<file path="src/rtl/cmp_pkg.sv">
// ============================================================================
// cmp_pkg
// Shared FSM state encoding and default sizing for the window min/max tracker.
// Revision: 1.0
// ============================================================================
`default_nettype none

package cmp_pkg;

  typedef enum logic [1:0] {
    ST_IDLE  = 2'd0,
    ST_TRACK = 2'd1,
    ST_DONE  = 2'd2
  } state_t;

  localparam int c_DEFAULT_WIDTH  = 4;
  localparam int c_DEFAULT_WINDOW = 4;

endpackage

`default_nettype wire

</file>
<file path="src/rtl/mag_comparator_n.sv">
// ============================================================================
// mag_comparator_n
// Combinational unsigned magnitude comparator producing greater/equal/lesser.
// Revision: 1.0
// ============================================================================
`default_nettype none

module mag_comparator_n #(
  parameter int WIDTH = 4
) (
  input  logic [WIDTH-1:0] a,
  input  logic [WIDTH-1:0] b,
  output logic             a_greater_b,
  output logic             a_equal_b,
  output logic             a_lesser_b
);

  assign a_greater_b = (a > b);
  assign a_equal_b   = (a == b);
  assign a_lesser_b  = (a < b);

endmodule

`default_nettype wire

</file>
<file path="src/rtl/window_minmax_tracker.sv">
// ============================================================================
// window_minmax_tracker
// Tracks running max/min over WINDOW accepted samples, then pulses done.
// Revision: 1.0
// ============================================================================
`default_nettype none

module window_minmax_tracker
  import cmp_pkg::*;
#(
  parameter int WIDTH  = c_DEFAULT_WIDTH,
  parameter int WINDOW = c_DEFAULT_WINDOW
) (
  input  logic                       clk,
  input  logic                       rst_n,
  input  logic                       start,
  input  logic                       in_valid,
  output logic                       in_ready,
  input  logic [WIDTH-1:0]           in_data,
  output logic [WIDTH-1:0]           max_out,
  output logic [WIDTH-1:0]           min_out,
  output logic [$clog2(WINDOW+1)-1:0] count,
  output logic                       busy,
  output logic                       done
);

  localparam int CW = $clog2(WINDOW + 1);

  state_t          r_state;
  state_t          w_state_nxt;
  logic [CW-1:0]   r_count;
  logic [WIDTH-1:0] r_max;
  logic [WIDTH-1:0] r_min;

  logic            w_accept;
  logic [CW-1:0]   w_count_inc;
  logic            w_last;
  logic            w_max_gt, w_max_eq, w_max_lt;
  logic            w_min_gt, w_min_eq, w_min_lt;
  logic            w_unused_cmp;

  mag_comparator_n #(.WIDTH(WIDTH)) u_cmp_max (
    .a           (in_data),
    .b           (r_max),
    .a_greater_b (w_max_gt),
    .a_equal_b   (w_max_eq),
    .a_lesser_b  (w_max_lt)
  );

  mag_comparator_n #(.WIDTH(WIDTH)) u_cmp_min (
    .a           (in_data),
    .b           (r_min),
    .a_greater_b (w_min_gt),
    .a_equal_b   (w_min_eq),
    .a_lesser_b  (w_min_lt)
  );

  // Only "greater than max" and "less than min" move the registers.
  assign w_unused_cmp = w_max_eq ^ w_max_lt ^ w_min_gt ^ w_min_eq;

  assign w_accept    = (r_state == ST_TRACK) && in_valid;
  assign w_count_inc = r_count + 1'b1;
  assign w_last      = (w_count_inc == CW'(WINDOW));

  always_comb begin
    w_state_nxt = r_state;
    in_ready    = 1'b0;
    busy        = 1'b0;
    done        = 1'b0;
    case (r_state)
      ST_IDLE: begin
        if (start) w_state_nxt = ST_TRACK;
      end
      ST_TRACK: begin
        in_ready = 1'b1;
        busy     = 1'b1;
        if (w_accept && w_last) w_state_nxt = ST_DONE;
      end
      ST_DONE: begin
        done        = 1'b1;
        w_state_nxt = ST_IDLE;
      end
      default: w_state_nxt = ST_IDLE;
    endcase
  end

  always_ff @(posedge clk) begin
    if (!rst_n) begin
      r_state <= ST_IDLE;
      r_count <= '0;
      r_max   <= '0;
      r_min   <= '0;
    end else begin
      r_state <= w_state_nxt;
      if ((r_state == ST_IDLE) && start) begin
        r_count <= '0;
      end
      if (w_accept) begin
        r_count <= w_count_inc;
        // First sample of a window reloads both extremes.
        if (r_count == '0) begin
          r_max <= in_data;
          r_min <= in_data;
        end else begin
          if (w_max_gt) r_max <= in_data;
          if (w_min_lt) r_min <= in_data;
        end
      end
    end
  end

  assign max_out = r_max;
  assign min_out = r_min;
  assign count   = r_count;

endmodule

`default_nettype wire

</file>
<file path="config.mk">
export PLATFORM = asap7
export DESIGN_NAME = window_minmax_tracker
export DESIGN_NICKNAME = d
export VERILOG_FILES = /design/src/rtl/cmp_pkg.sv /design/src/rtl/mag_comparator_n.sv /design/src/rtl/window_minmax_tracker.sv
export SDC_FILE = /design/constraint.sdc
export NUM_CORES = 1
export LEC_CHECK = 0
export ABC_AREA = 0
export BUFFER_PORTS_ARGS = -buffer_cell BUFx2_ASAP7_75t_R
export CAP_MARGIN = 15
export CORE_AREA = 2 2 7 7.7
export CORNER = TC
export DETAILED_ROUTE_END_ITERATION = 16
export DIE_AREA = 0 0 9 9.7
export PLACE_DENSITY = 0.81
export SYNTH_ARGS = -nofsm -noshare
export SYNTH_HDL_FRONTEND = slang
export SYNTH_SLANG_ARGS = --single-unit
</file>
<file path="constraint.sdc">
# times in ps, capacitances in fF
create_clock -name clk -period 195 [get_ports clk]
set_input_delay 9.75 -clock clk [delete_from_list [all_inputs] [get_ports clk]]
set_output_delay 9.75 -clock clk [all_outputs]
set_load 2 [all_outputs]
</file>
After elaboration in Yosys (flattened, before gate mapping)
Index checks and enable logic that the tools add are counted.
{ "word_totals": {"out_inout_bits": 14, "register_bits": 13, "wordCells": 34} }
{ "op_classes": {"n_reduce_logical": 11, "mux": 11, "n_eq_ne": 5, "magnitude_cmp": 2, "addsub": 1} }
{ "ops": {"columns": ["cell", "count"], "rows": [
  ["2-to-1 mux 4 bit", 4],
  ["2-to-1 mux 3 bit", 2],
  ["AND reduction 2 bit", 3],
  ["nonzero test 2 bit", 3],
  ["greater-than comparator 4 bit", 1],
  ["less-than comparator 4 bit", 1],
  ["2-to-1 mux 2 bit", 2],
  ["case mux 2 bit (2 select lines)", 1],
  ["adder 3 x 1 -> 3 bit (second input constant)", 1],
  ["== test 3 bit (second input constant)", 1],
  ["logical AND 1 bit", 3],
  ["zero test 3 bit", 1],
  ["== test 2 x 1 -> 1 bit (second input constant)", 1],
  ["== test 2 bit (second input constant)", 1],
  ["zero test 2 bit", 1],
  ["2-to-1 mux 1 bit", 2],
  ["inequality test 2 x 1 -> 1 bit (second input constant)", 1],
  ["inequality test 2 bit (second input constant)", 1]
]} }

Logic depth before layout (Yosys ltp)
Gate-level depths: netlist of the first run.
{ "logic_depth": {"ltp_word": 5, "ltp_mapped": 5, "ltp_nobuf": 4} }

Modules after synthesis
From an unflattened synthesis of the first run, not the netlist that was laid out.
{ "hier_totals": {"cells_unflattened": 110, "hier_area_um2": 13.443} }
{ "by_module_without_submodules": {"columns": ["module", "cells_per_inst", "n_inst", "area_per_inst_um2", "seq_area_each_um2"], "rows": [
  ["window_minmax_tracker", 74, 1, 9.448, 3.791],
  ["mag_comparator_n", 18, 2, 1.997, 0.000]
]} }

Worst setup path after synthesis of the first run
OpenSTA, ideal clock, no wires.
{ "synth_timing": {"path_type": "register -> register", "from": "reg r_state[1]", "to": "reg r_min[0] (netlist: min_out[0])", "setup_time_ps": 21.1, "synth_period_minus_slack_ps": 202.1, "arrival_time_ps": 181.0, "stages_incl_launch_ff": 5, "n_path_buf": 0, "required_time_ps": 173.9, "setup_slack_ps": -7.1, "cell_sequence": "DFFHQNx1 > INVx2 > OR3x2 > AO21x2 > AOI221x1"} }
{ "synth_via": {"elab_chain_len": 3} }
{ "synth_lines": {"columns": ["element", "line_no", "source"], "rows": [
  ["from (decl)", "window_minmax_tracker.sv:29", "state_t r_state;"],
  ["from (signal assigned)", "window_minmax_tracker.sv:94", "r_state <= w_state_nxt;"],
  ["== test 2 x 1 -> 1 bit", "window_minmax_tracker.sv:61", "assign w_accept = (r_state == ST_TRACK) && in_valid;"],
  ["logical AND 1 bit", "window_minmax_tracker.sv:61", null],
  ["AND reduction 2 bit (no line)", null, null],
  ["to (signal assigned)", "window_minmax_tracker.sv:103", "r_min <= in_data;"],
  ["to (signal assigned)", "window_minmax_tracker.sv:106", "if (w_min_lt) r_min <= in_data;"],
  ["to (decl)", "window_minmax_tracker.sv:33", "logic [WIDTH-1:0] r_min;"]
]} }
Every way passes these cells.
A chain may end at the register's enable or synchronous reset.

Worst setup path in the final report of the first run
{ "layout_timing": {"from": "reg r_min[3] (netlist: min_out[3])", "to": "reg r_min[0] (netlist: min_out[0])"} }
{ "layout_via": {"elab_chain_len": 3} }
{ "layout_lines": {"columns": ["element", "line_no", "source"], "rows": [
  ["less-than comparator 4 bit", "mag_comparator_n.sv:20", "assign a_lesser_b = (a < b);"],
  ["nonzero test 2 bit (no line)", null, null],
  ["AND reduction 2 bit (no line)", null, null]
]} }
Every way passes these cells.

==> flow_summary.json, run 1 <==
{
  "io_buffers": 21,
  "cts_tree": "built",
  "grt_pass1_vias": 1095,
  "layout-drive-gt1-share_pct": 49.7,
  "critPathRequiredTime_ps": 224,
  "yosysWarningCount": 1,
  "critPathKind": "flip-flop to flip-flop",
  "grt_pass1_wl_um": 488,
  "cp_num_buf_inv": 0,
  "syn_to_final_growth_pct": 39.9,
  "grt_max_degree": 14,
  "design.die.area_um2": 87.3,
  "setup.worst_path.start_class": "flip-flop",
  "failed_checks": "setup timing",
  "start_util_pct": 47.4,
  "path_delay_family": "compound AO/OA/AOI/OAI gates",
  "num_antenna_cells": 0,
  "synthCells": 102,
  "drcViolationCount": 0,
  "synth_nets": 110,
  "synth_top_area_share_pct": 30.2,
  "synth.distinct_cells": 29,
  "ant_nets": 0,
  "crit_path_max_fanout": 4,
  "crit_slowest_cell": "DFFHQNx1",
  "outcome": "finished, violations left",
  "wl_per_cell_um": 1.68,
  "arrival_ps": 230,
  "finalMaxSlewViolations": 0,
  "gp_congestion": 0.523,
  "num_rows": 20,
  "design_area_um2": 17.6,
  "via_per_inst": 6.19,
  "wl_um": 314,
  "yosys-top-cells-area": "DFFHQNx1 (30%), AOI21x1 (5.6%), AND3x1 (4.9%), AOI221x1 (4.9%), OR3x1 (4.9%)",
  "dr_total_vias": 1157,
  "ys_ff_latch": 13,
  "worst_slack_ps": -6.06,
  "endpoint_kind": "flip-flop",
  "synth_area_um2": 12.6,
  "path_cells": "AO22x1 -> OR3x1 -> AO21x2 -> AOI221x1",
  "dr.pass1.iters": 4,
  "clk_pin_slew_ps": 28,
  "cts_made_buffers": 3,
  "setup_viol": 3,
  "fill_cells": 142,
  "pre_cts_ws_ps": -7.38,
  "placed_area_um2": 16.3,
  "clk-insertion-delay-late_ps": 43,
  "drt_iter0_drc": 57,
  "clockBufferDepth": 2,
  "p_leak_uw": 0.0173,
  "finClkSkew_ps": 3.84,
  "hp-class": "input port to flip-flop",
  "htree_num_levels": 1,
  "die_height_um": 9.70,
  "pin_count": 22,
  "final_util_pct": 66.3,
  "worst_slew_pin_slew_ps": 52.5,
  "maxCapViolations": 0,
  "vdd_drop_max_uv": 8430,
  "overflow": 0,
  "max_freq_ghz": 4.97,
  "yosysSeqAreaShare_pct": 30.2,
  "die_w_um": 9,
  "final_hold_viol_count": 0,
  "track_usage_pct": 4.20,
  "synth_top_cell_by_area": "DFFHQNx1",
  "rsz0062_at_grt": "true",
  "relSlewSlack_pct": 83.6,
  "max_stage_delay_ps": 66,
  "dpl.hpwl_um": 240,
  "syn_area_per_cell_um2": 0.123,
  "finalCriticalPeriod_ps": 201,
  "cts-root-buf": "BUFx2",
  "coreArea_um2": 26.5,
  "clkSinkCount": 13,
  "powerDensity_nw_per_um2": 11700,
  "final.period_utilization_pct": 103,
  "whs_ps": 0.636,
  "layout.nets": 156
}
cell usage after synthesis (all sizes together):
library cell	instances
INV	16
DFFHQN	13
AND3	8
OR3	8
AO21	7
AND2	6
AOI21	6
BUF	5
NAND2	5
AO32	4
AND5	3
AO22	3
AOI211	3
AOI221	3
NOR2	2
OA21	2
OR2	2
OR4	2
AND4	1
OA22	1
OA31	1
OAI22	1
cells in the final DEF (no fill, tap or decap), types with 2 or more instances in the layout:
cell      instances
AND2x2            5
OR3x1             7
OR2x2             2
AO21x1            5
AO22x1            2
AOI21x1           6
NAND2x1           5
AO32x1            4
INVx2             5
OA21x2            2
AND5x1            3
AOI221x1          3
AND3x1            7
AOI211x1          3
BUFx3            24
BUFx2            24
INVx1            10
DFFHQNx1         13
OR4x1             2
NOR2x1            2
AO21x2            2
state kept, by name (all words and copies together), names as in the netlist:
register	cells
min_out	4
r_state	2
max_out	4
count	3
per-layer routing:
metal | track usage [%] | up-vias | wire length [um]
M2 | 9.10 | 610 | 106
M3 | 7.86 | 76 | 155
M5 | 1.09 | 0 | 10
M6 | 0 | 0 | 0
M4 | 2.52 | 12 | 42
M1 | - | 459 | -
M7 | 0 | - | 0
stage by stage:
| stage | cells | TNS, ps | power [uW] |
|---|---|---|---|
| final | 187 | -15.4 | 206 |
| after global routing | 187 | -36.4 | 210 |
| after CTS | 181 | -13.1 | 202 |
| after detailed placement | 175 | -27.2 | 139 |
| after global placement | 175 | -12.7 | 138 |
| after floorplan | 102 | -27.4 | 122 |
worst register-to-register path, stage by stage, from the launching register on:
cell	delay, ps
DFFHQNx1	66
AO22x1	33
OR3x1	36
AO21x2	35
AOI221x1	18
where the power goes:
part / internal (uW) / switching (uW)
Combinational: 25.4 / 27.3
Sequential: 84.0 / 3.49
Clock: 37.2 / 28.3
Total: 147 / 59.1
repair_timing:
item / 4_1_cts / 5_1_grt
hold buffers: 2 / 0
gates resized for setup: 1 / 4
setup buffers: 0 / 6
pin swaps: 4 / 2
setup endpoints to repair: 7 / 9
hold endpoints to repair: 2 / 0
final timing paths:
path / cells past startpoint / slack (ps) / to / startpoint
worst min-delay path: 3 / 0.6 / min_out[0] / in_data[0]
worst max-delay path: 4 / -6 / min_out[0] / min_out[3]
worst max register to register: 4 / -6 / min_out[0] / min_out[3]
worst min register to register: 2 / 74 / min_out[1] / min_out[1]
layout make-up:
type | instances | area (um2) | area share, %
Multi-Input combinational cell | 68 | 7.63 | 43.4
Sequential cell | 13 | 3.79 | 21.6
Timing Repair Buffer | 46 | 3.78 | 21.5
Tap cell | 40 | 1.17 | 6.63
Inverter | 16 | 0.802 | 4.56
Clock buffer | 4 | 0.423 | 2.40
logic make-up after synthesis:
logic type	synth area share, %
compound gates	32.3
flops	30.2
simple gates	27.8
buf+inv	9.74
No activity file was read; power rests on OpenSTA's default activity.
==> run 2: changes to the inputs <==
--- a/config.mk
+++ b/config.mk
@@ -10,9 +10,11 @@
 export CAP_MARGIN = 15
 export CORE_AREA = 2 2 7 7.7
 export CORNER = TC
+export CTS_CLUSTER_SIZE = 16
 export DETAILED_ROUTE_END_ITERATION = 16
 export DIE_AREA = 0 0 9 9.7
 export PLACE_DENSITY = 0.81
+export SLEW_MARGIN = 25
 export SYNTH_ARGS = -nofsm -noshare
 export SYNTH_HDL_FRONTEND = slang
 export SYNTH_SLANG_ARGS = --single-unit
==> constraint.sdc (replaced) <==
# times in ps, capacitances in fF
create_clock -name clk -period 195 [get_ports clk]
set_input_delay 39 -clock clk [delete_from_list [all_inputs] [get_ports clk]]
set_output_delay 39 -clock clk [all_outputs]
set_load 2 [all_outputs]
==> run 2 against run 1 <==
Against the previous run:
- highest routed layer unchanged
- clock skew decreased by 1.4 ps
- the flow still finishes with violations (setup timing)
- clock power decreased by 29%
- core utilization increased by 8.0 points
- critical path type is now flip-flop to output port
- largest power group unchanged
- critical endpoint is now done
- critical path depth unchanged
==> flow_summary.json, run 2 (synthesis gave the netlist of run 1 again) <==
{
  "outcome": "finished, violations left",
  "failed_checks": "setup timing",
  "drt_iter0_drc": 29,
  "finalSetupTns_ps": -88.3,
  "setup.worst_path.start_class": "flip-flop",
  "wl_um": 350,
  "worst_slew_pin_slew_ps": 60.4,
  "vdd_drop_max_uv": 5890,
  "cts-root-buf": "BUFx2",
  "r2r_cells": 5,
  "overflow": 0,
  "coreArea_um2": 26.5,
  "htree_num_levels": 1,
  "dr.pass1.iters": 2,
  "mostFrequentLayoutCell": "BUFx3",
  "start_util_pct": 47.4,
  "dr_total_vias": 1208,
  "pin_count": 22,
  "gp_congestion": 0.536,
  "max_freq_ghz": 4.75,
  "design.die.area_um2": 87.3,
  "p_leak_uw": 0.0215,
  "whs_ps": 29.1,
  "cts_made_buffers": 3,
  "p_clk_share_pct": 23.5,
  "multiInputGateArea_um2": 7.90,
  "mostFrequentLayoutCells": "BUFx3 (35), BUFx2 (16), DFFHQNx1 (13), BUFx6f (12), INVx1 (8)",
  "maxCapViolations": 0,
  "rsz0062_at_grt": "true",
  "final_hold_viol_count": 0,
  "finalCriticalPeriod_ps": 211,
  "finClkSkew_ps": 2.48,
  "ctsHoldBuffers": 0,
  "final.period_utilization_pct": 108,
  "placed_area_um2": 17.0,
  "wl_per_cell_um": 1.75,
  "setup_viol": 12,
  "crit_path_max_fanout": 2,
  "arrival_ps": 172,
  "finalMaxSlewViolations": 0,
  "syn_to_final_growth_pct": 56.7,
  "worst_slack_ps": -15.7,
  "num_antenna_cells": 0,
  "switchingPower_uw": 59.5,
  "max_stage_delay_ps": 62,
  "power.share.combinational_pct": 32.4,
  "hp-class": "input port to flip-flop",
  "cp_num_buf_inv": 3,
  "powerDensity_nw_per_um2": 10100,
  "pre_cts_ws_ps": -6.45,
  "design_area_um2": 19.7,
  "die_w_um": 9,
  "grt_pass1_wl_um": 556,
  "layout.nets": 169,
  "dpl.hpwl_um": 241,
  "crit_slowest_cell": "DFFHQNx1",
  "switching_share_pct": 30.0,
  "regArea_um2": 3.79,
  "relSlewSlack_pct": 81.1,
  "path_cells": "INVx2 -> BUFx3 -> AND2x4 -> BUFx6f",
  "grt_max_degree": 10,
  "final_util_pct": 74.2,
  "ant_nets": 0,
  "grt_pass1_vias": 1214,
  "clk-insertion-delay-late_ps": 41,
  "clockBufferDepth": 2,
  "critPathRequiredTime_ps": 156,
  "endpoint_kind": "output port",
  "num_rows": 20,
  "p_int_uw": 139,
  "seqPwrFrac_pct": 44.2,
  "cts_tree": "built",
  "die_height_um": 9.70,
  "io_buffers": 21,
  "layout-drive-gt1-share_pct": 55.6,
  "holdPathStages": 3,
  "critPathKind": "flip-flop to output port",
  "via_per_inst": 6.04,
  "clk_pin_slew_ps": 24,
  "clkSinkCount": 13,
  "drcViolationCount": 0,
  "track_usage_pct": 4.90,
  "path_delay_family": "flip-flops",
  "cp.depth": 4,
  "fill_cells": 131
}
==> run 2: changes by cell type in the layout (fill, tap and decap cells not counted), moves of 2 or more <==
cell | before | now
BUFx2 | 24 | 16
INVx3 | 1 | 3
BUFx3 | 24 | 35
INVx1 | 10 | 8
BUFx6f | 1 | 12
==> run 2: cell type report <==
cell class | count | area share (%)
multi-input cells | 68 | 40.1
repair buffers | 59 | 28.9
flip-flops and latches | 13 | 19.2
well taps | 40 | 5.92
inverters | 16 | 4.37
clock buffers | 4 | 1.48
==> run 2: worst min-delay path, cell delays in order <==
cell,delay [ps]
BUFx2,21
NAND2x1,16
AOI21x1,10
==> run 2: routing by layer <==
metal	wire (um)	up-vias	track usage [%]
M7	0	-	0
M6	0	0	0
M5	11	0	1.64
M4	39	11	2.33
M3	183	75	10.3
M2	114	637	9.46
M1	-	485	-
==> run 2: stage by stage <==
stage | instances | total power, uW
2_1_floorplan | 102 | 122
3_5_place_dp | 181 | 142
4_1_cts | 196 | 194
3_3_place_gp | 181 | 142
6_report | 200 | 198
5_1_grt | 200 | 203
==> run 2: path summary, 6_finish.rpt <==
path | startpoint | to | slack (ps)
worst min-delay path | in_data[3] | max_out[3] | 29
worst max register to register | count[0] | max_out[2] | -10
worst min register to register | min_out[1] | min_out[1] | 75
worst max-delay path | r_state[1] | done | -16
==> run 2: power groups by stage <==
stage	clock, uW	combinational, uW	sequential, uW
2_1_floorplan	0	31.3	90.5
3_3_place_gp	0	50.7	90.8
3_5_place_dp	0	51.4	91.0
4_1_cts	45.8	60.3	87.6
5_1_grt	48.5	66.6	87.8
6_report	46.6	64.1	87.5
==> run 2: repair_timing <==
action,4_1_cts,5_1_grt
endpoints found under the setup margin,13,20
gates resized for setup,23,7
cloned,0,0
pin swaps,4,9
setup buffers,11,4
==> run 3: changes to the inputs <==
--- a/config.mk
+++ b/config.mk
@@ -5,15 +5,15 @@
 export SDC_FILE = /design/constraint.sdc
 export NUM_CORES = 1
 export LEC_CHECK = 0
-export ABC_AREA = 0
+export ABC_AREA = 1
 export BUFFER_PORTS_ARGS = -buffer_cell BUFx2_ASAP7_75t_R
 export CAP_MARGIN = 15
-export CORE_AREA = 2 2 7 7.7
+export CORE_AREA = 2 2 7.9 8.7
 export CORNER = TC
 export CTS_CLUSTER_SIZE = 16
 export DETAILED_ROUTE_END_ITERATION = 16
-export DIE_AREA = 0 0 9 9.7
-export PLACE_DENSITY = 0.81
+export DIE_AREA = 0 0 9.9 10.7
+export PLACE_DENSITY = 0.64
 export SLEW_MARGIN = 25
 export SYNTH_ARGS = -nofsm -noshare
 export SYNTH_HDL_FRONTEND = slang
==> run 3 against run 2 <==
Against the previous run:
- the flow still finishes with violations (setup timing)
- clock power decreased by 1%
- worst setup slack improved by 5.0 ps
- first-iteration DRC count decreased by 76%
- critical path depth unchanged
- sequential share of layout area increased by 1.4 points
- synthesized area increased by 0.93%
- non-clock buffer count decreased by 13
- global-route usage decreased by 1.8 points
- sequential power increased by 1%
==> flow_summary.json, run 3 <==
{
  "start_util_pct": 33.6,
  "num_antenna_cells": 0,
  "die_height_um": 10.7,
  "synthCells": 108,
  "synth_top_area_share_pct": 29.9,
  "rsz0062_at_grt": "true",
  "synth_nets": 116,
  "wl_um": 256,
  "die_w_um": 9.90,
  "htree_num_levels": 1,
  "finClkSkew_ps": 2.39,
  "setup.worst_path.start_class": "flip-flop",
  "synth.distinct_cells": 17,
  "ctsHoldBuffers": 0,
  "ant_nets": 0,
  "mostFrequentLayoutCells": "BUFx3 (32), BUFx2 (13), DFFHQNx1 (13), NOR2x2 (12), NAND2x1 (11)",
  "wl_per_cell_um": 1.27,
  "final_hold_viol_count": 0,
  "ys_ff_latch": 13,
  "worst_slew_pin_slew_ps": 72.3,
  "wirelength_m2_um": 103,
  "dr.pass1.iters": 2,
  "route.m4.wl_um": 20,
  "io_buffers": 21,
  "syn_area_per_cell_um2": 0.117,
  "yosysSeqAreaShare_pct": 29.9,
  "drcViolationCount": 0,
  "dp_cells": 188,
  "syn_to_final_growth_pct": 44.6,
  "layout-drive-gt1-share_pct": 56.2,
  "grt_pass1_vias": 1009,
  "hp-class": "input port to flip-flop",
  "relSlewSlack_pct": 77.4,
  "critPathKind": "flip-flop to output port",
  "max_freq_ghz": 4.86,
  "pin_count": 22,
  "coreArea_um2": 37.8,
  "fin_cells": 201,
  "mostFrequentLayoutCell": "BUFx3",
  "ys_top_cells_by_count": "INVx1 (18), DFFHQNx1 (13), NAND2x1 (12), NOR2x2 (11)",
  "critPathRequiredTime_ps": 156,
  "vdd_drop_max_uv": 4000,
  "endpoint_kind": "output port",
  "grt_pass1_wl_um": 433,
  "design_area_um2": 18.3,
  "layout.nets": 162,
  "powerDensity_nw_per_um2": 11000,
  "setup_viol": 16,
  "failed_checks": "setup timing",
  "clkSinkCount": 13,
  "num_rows": 24,
  "route.m3.wl_um": 127,
  "top_layer": "M5",
  "finalCriticalPeriod_ps": 206,
  "worst_slack_ps": -10.7,
  "design.die.area_um2": 106,
  "finalMaxSlewViolations": 0,
  "clk_pin_slew_ps": 24,
  "dr_total_vias": 961,
  "track_usage_pct": 3.13,
  "final.period_utilization_pct": 105,
  "maxCapViolations": 0,
  "cts_tree": "built",
  "via_per_inst": 4.78,
  "crit_path_max_fanout": 3,
  "arrival_ps": 167,
  "yosys-top-cells-area": "DFFHQNx1 (30%), NOR2x2 (13%), OAI21x1 (9.2%), NAND2x1 (8.3%), AND2x2 (6.9%)",
  "synthArstFlopShare_pct": 0,
  "p_leak_uw": 0.0188,
  "clockBufferDepth": 2,
  "yosysWarningCount": 1,
  "overflow": 0,
  "clk-insertion-delay-late_ps": 41,
  "placed_area_um2": 16.5,
  "synth_top_cell_by_area": "DFFHQNx1",
  "grt_max_degree": 12,
  "ys.flop_type": "DFFHQNx1",
  "synth_area_um2": 12.7,
  "gp_congestion": 0.497,
  "dpl.hpwl_um": 211,
  "outcome": "finished, violations left",
  "final_util_pct": 48.5,
  "post-synth-top-count-cell": "INVx1",
  "cts-root-buf": "BUFx2",
  "cts_made_buffers": 3,
  "pre_cts_ws_ps": -12.6,
  "drt_iter0_drc": 7
}
## run 3: changes by cell type after synthesis, sizes merged, moves of 5 or more
cell,previous run,this run
NAND2,5,12
NOR2,2,21
OAI21,0,10
OR3,8,3
AND3,8,3
## run 3: where the power goes
group	internal (uW)	switching (uW)
clock	20.8	25.1
sequential	84.5	4.30
combinational	33.0	33.6
## run 3: what timing repair did
action / 4_1_cts / 5_1_grt
resized for setup: 25 / 6
pin swaps: 14 / 15
setup buffers: 6 / 3
endpoints found under the setup margin: 20 / 22
## run 3: cell type report
class	instances	area, um2
clock buffers	4	0.292
fillers	216	19.4
well taps	48	1.40
flip-flops and latches	13	3.79
repair buffers	46	4.18
inverters	20	1.09
multi-input cells	70	7.58
## run 3: stage by stage
stage	power (uW)	TNS, ps	hold WS [ps]
after floorplan	135	-22.9	48.6
after global placement	150	-72.6	77.5
after detailed placement	151	-93.4	78.3
after CTS	201	-84.4	31.3
after global routing	209	-216	30.0
final	201	-73.2	32.3
## run 3: logic make-up (layout without fill, tap and decap cells)
| kind of cell | Yosys count | count (layout) | share of synthesized area [%] |
|---|---|---|---|
| and+or+nand+nor | 49 | 49 | 39.8 |
| buffers and inverters | 25 | 70 | 11.7 |
| AOI/OAI and AO/OA | 21 | 21 | 18.6 |
| DFF | 13 | 13 | 29.9 |
## run 3: final timing paths
path / depth (start not counted) / startpoint / slack, ps / endpoint
worst min register to register: 3 / max_out[0] / 79 / max_out[0]
worst max register to register: 6 / r_state[1] / -7 / max_out[1]
worst min-delay path: 3 / in_valid / 32 / r_state[1]
worst max-delay path: 4 / r_state[1] / -11 / in_ready
## run 3: layer usage
metal  global-route usage, %  vias up
M7                         0        -
M6                         0        0
M4                      1.79        8
M2                      6.04      509
M5                      1.02        0
M1                         -      416
M3                      6.39       28
## run 3: worst max-delay path, cell delays in order (launching register included)
cell      delay (ps)
DFFHQNx1          56
BUFx3             26
INVx3             10
NOR2x2            13
BUFx6f            20
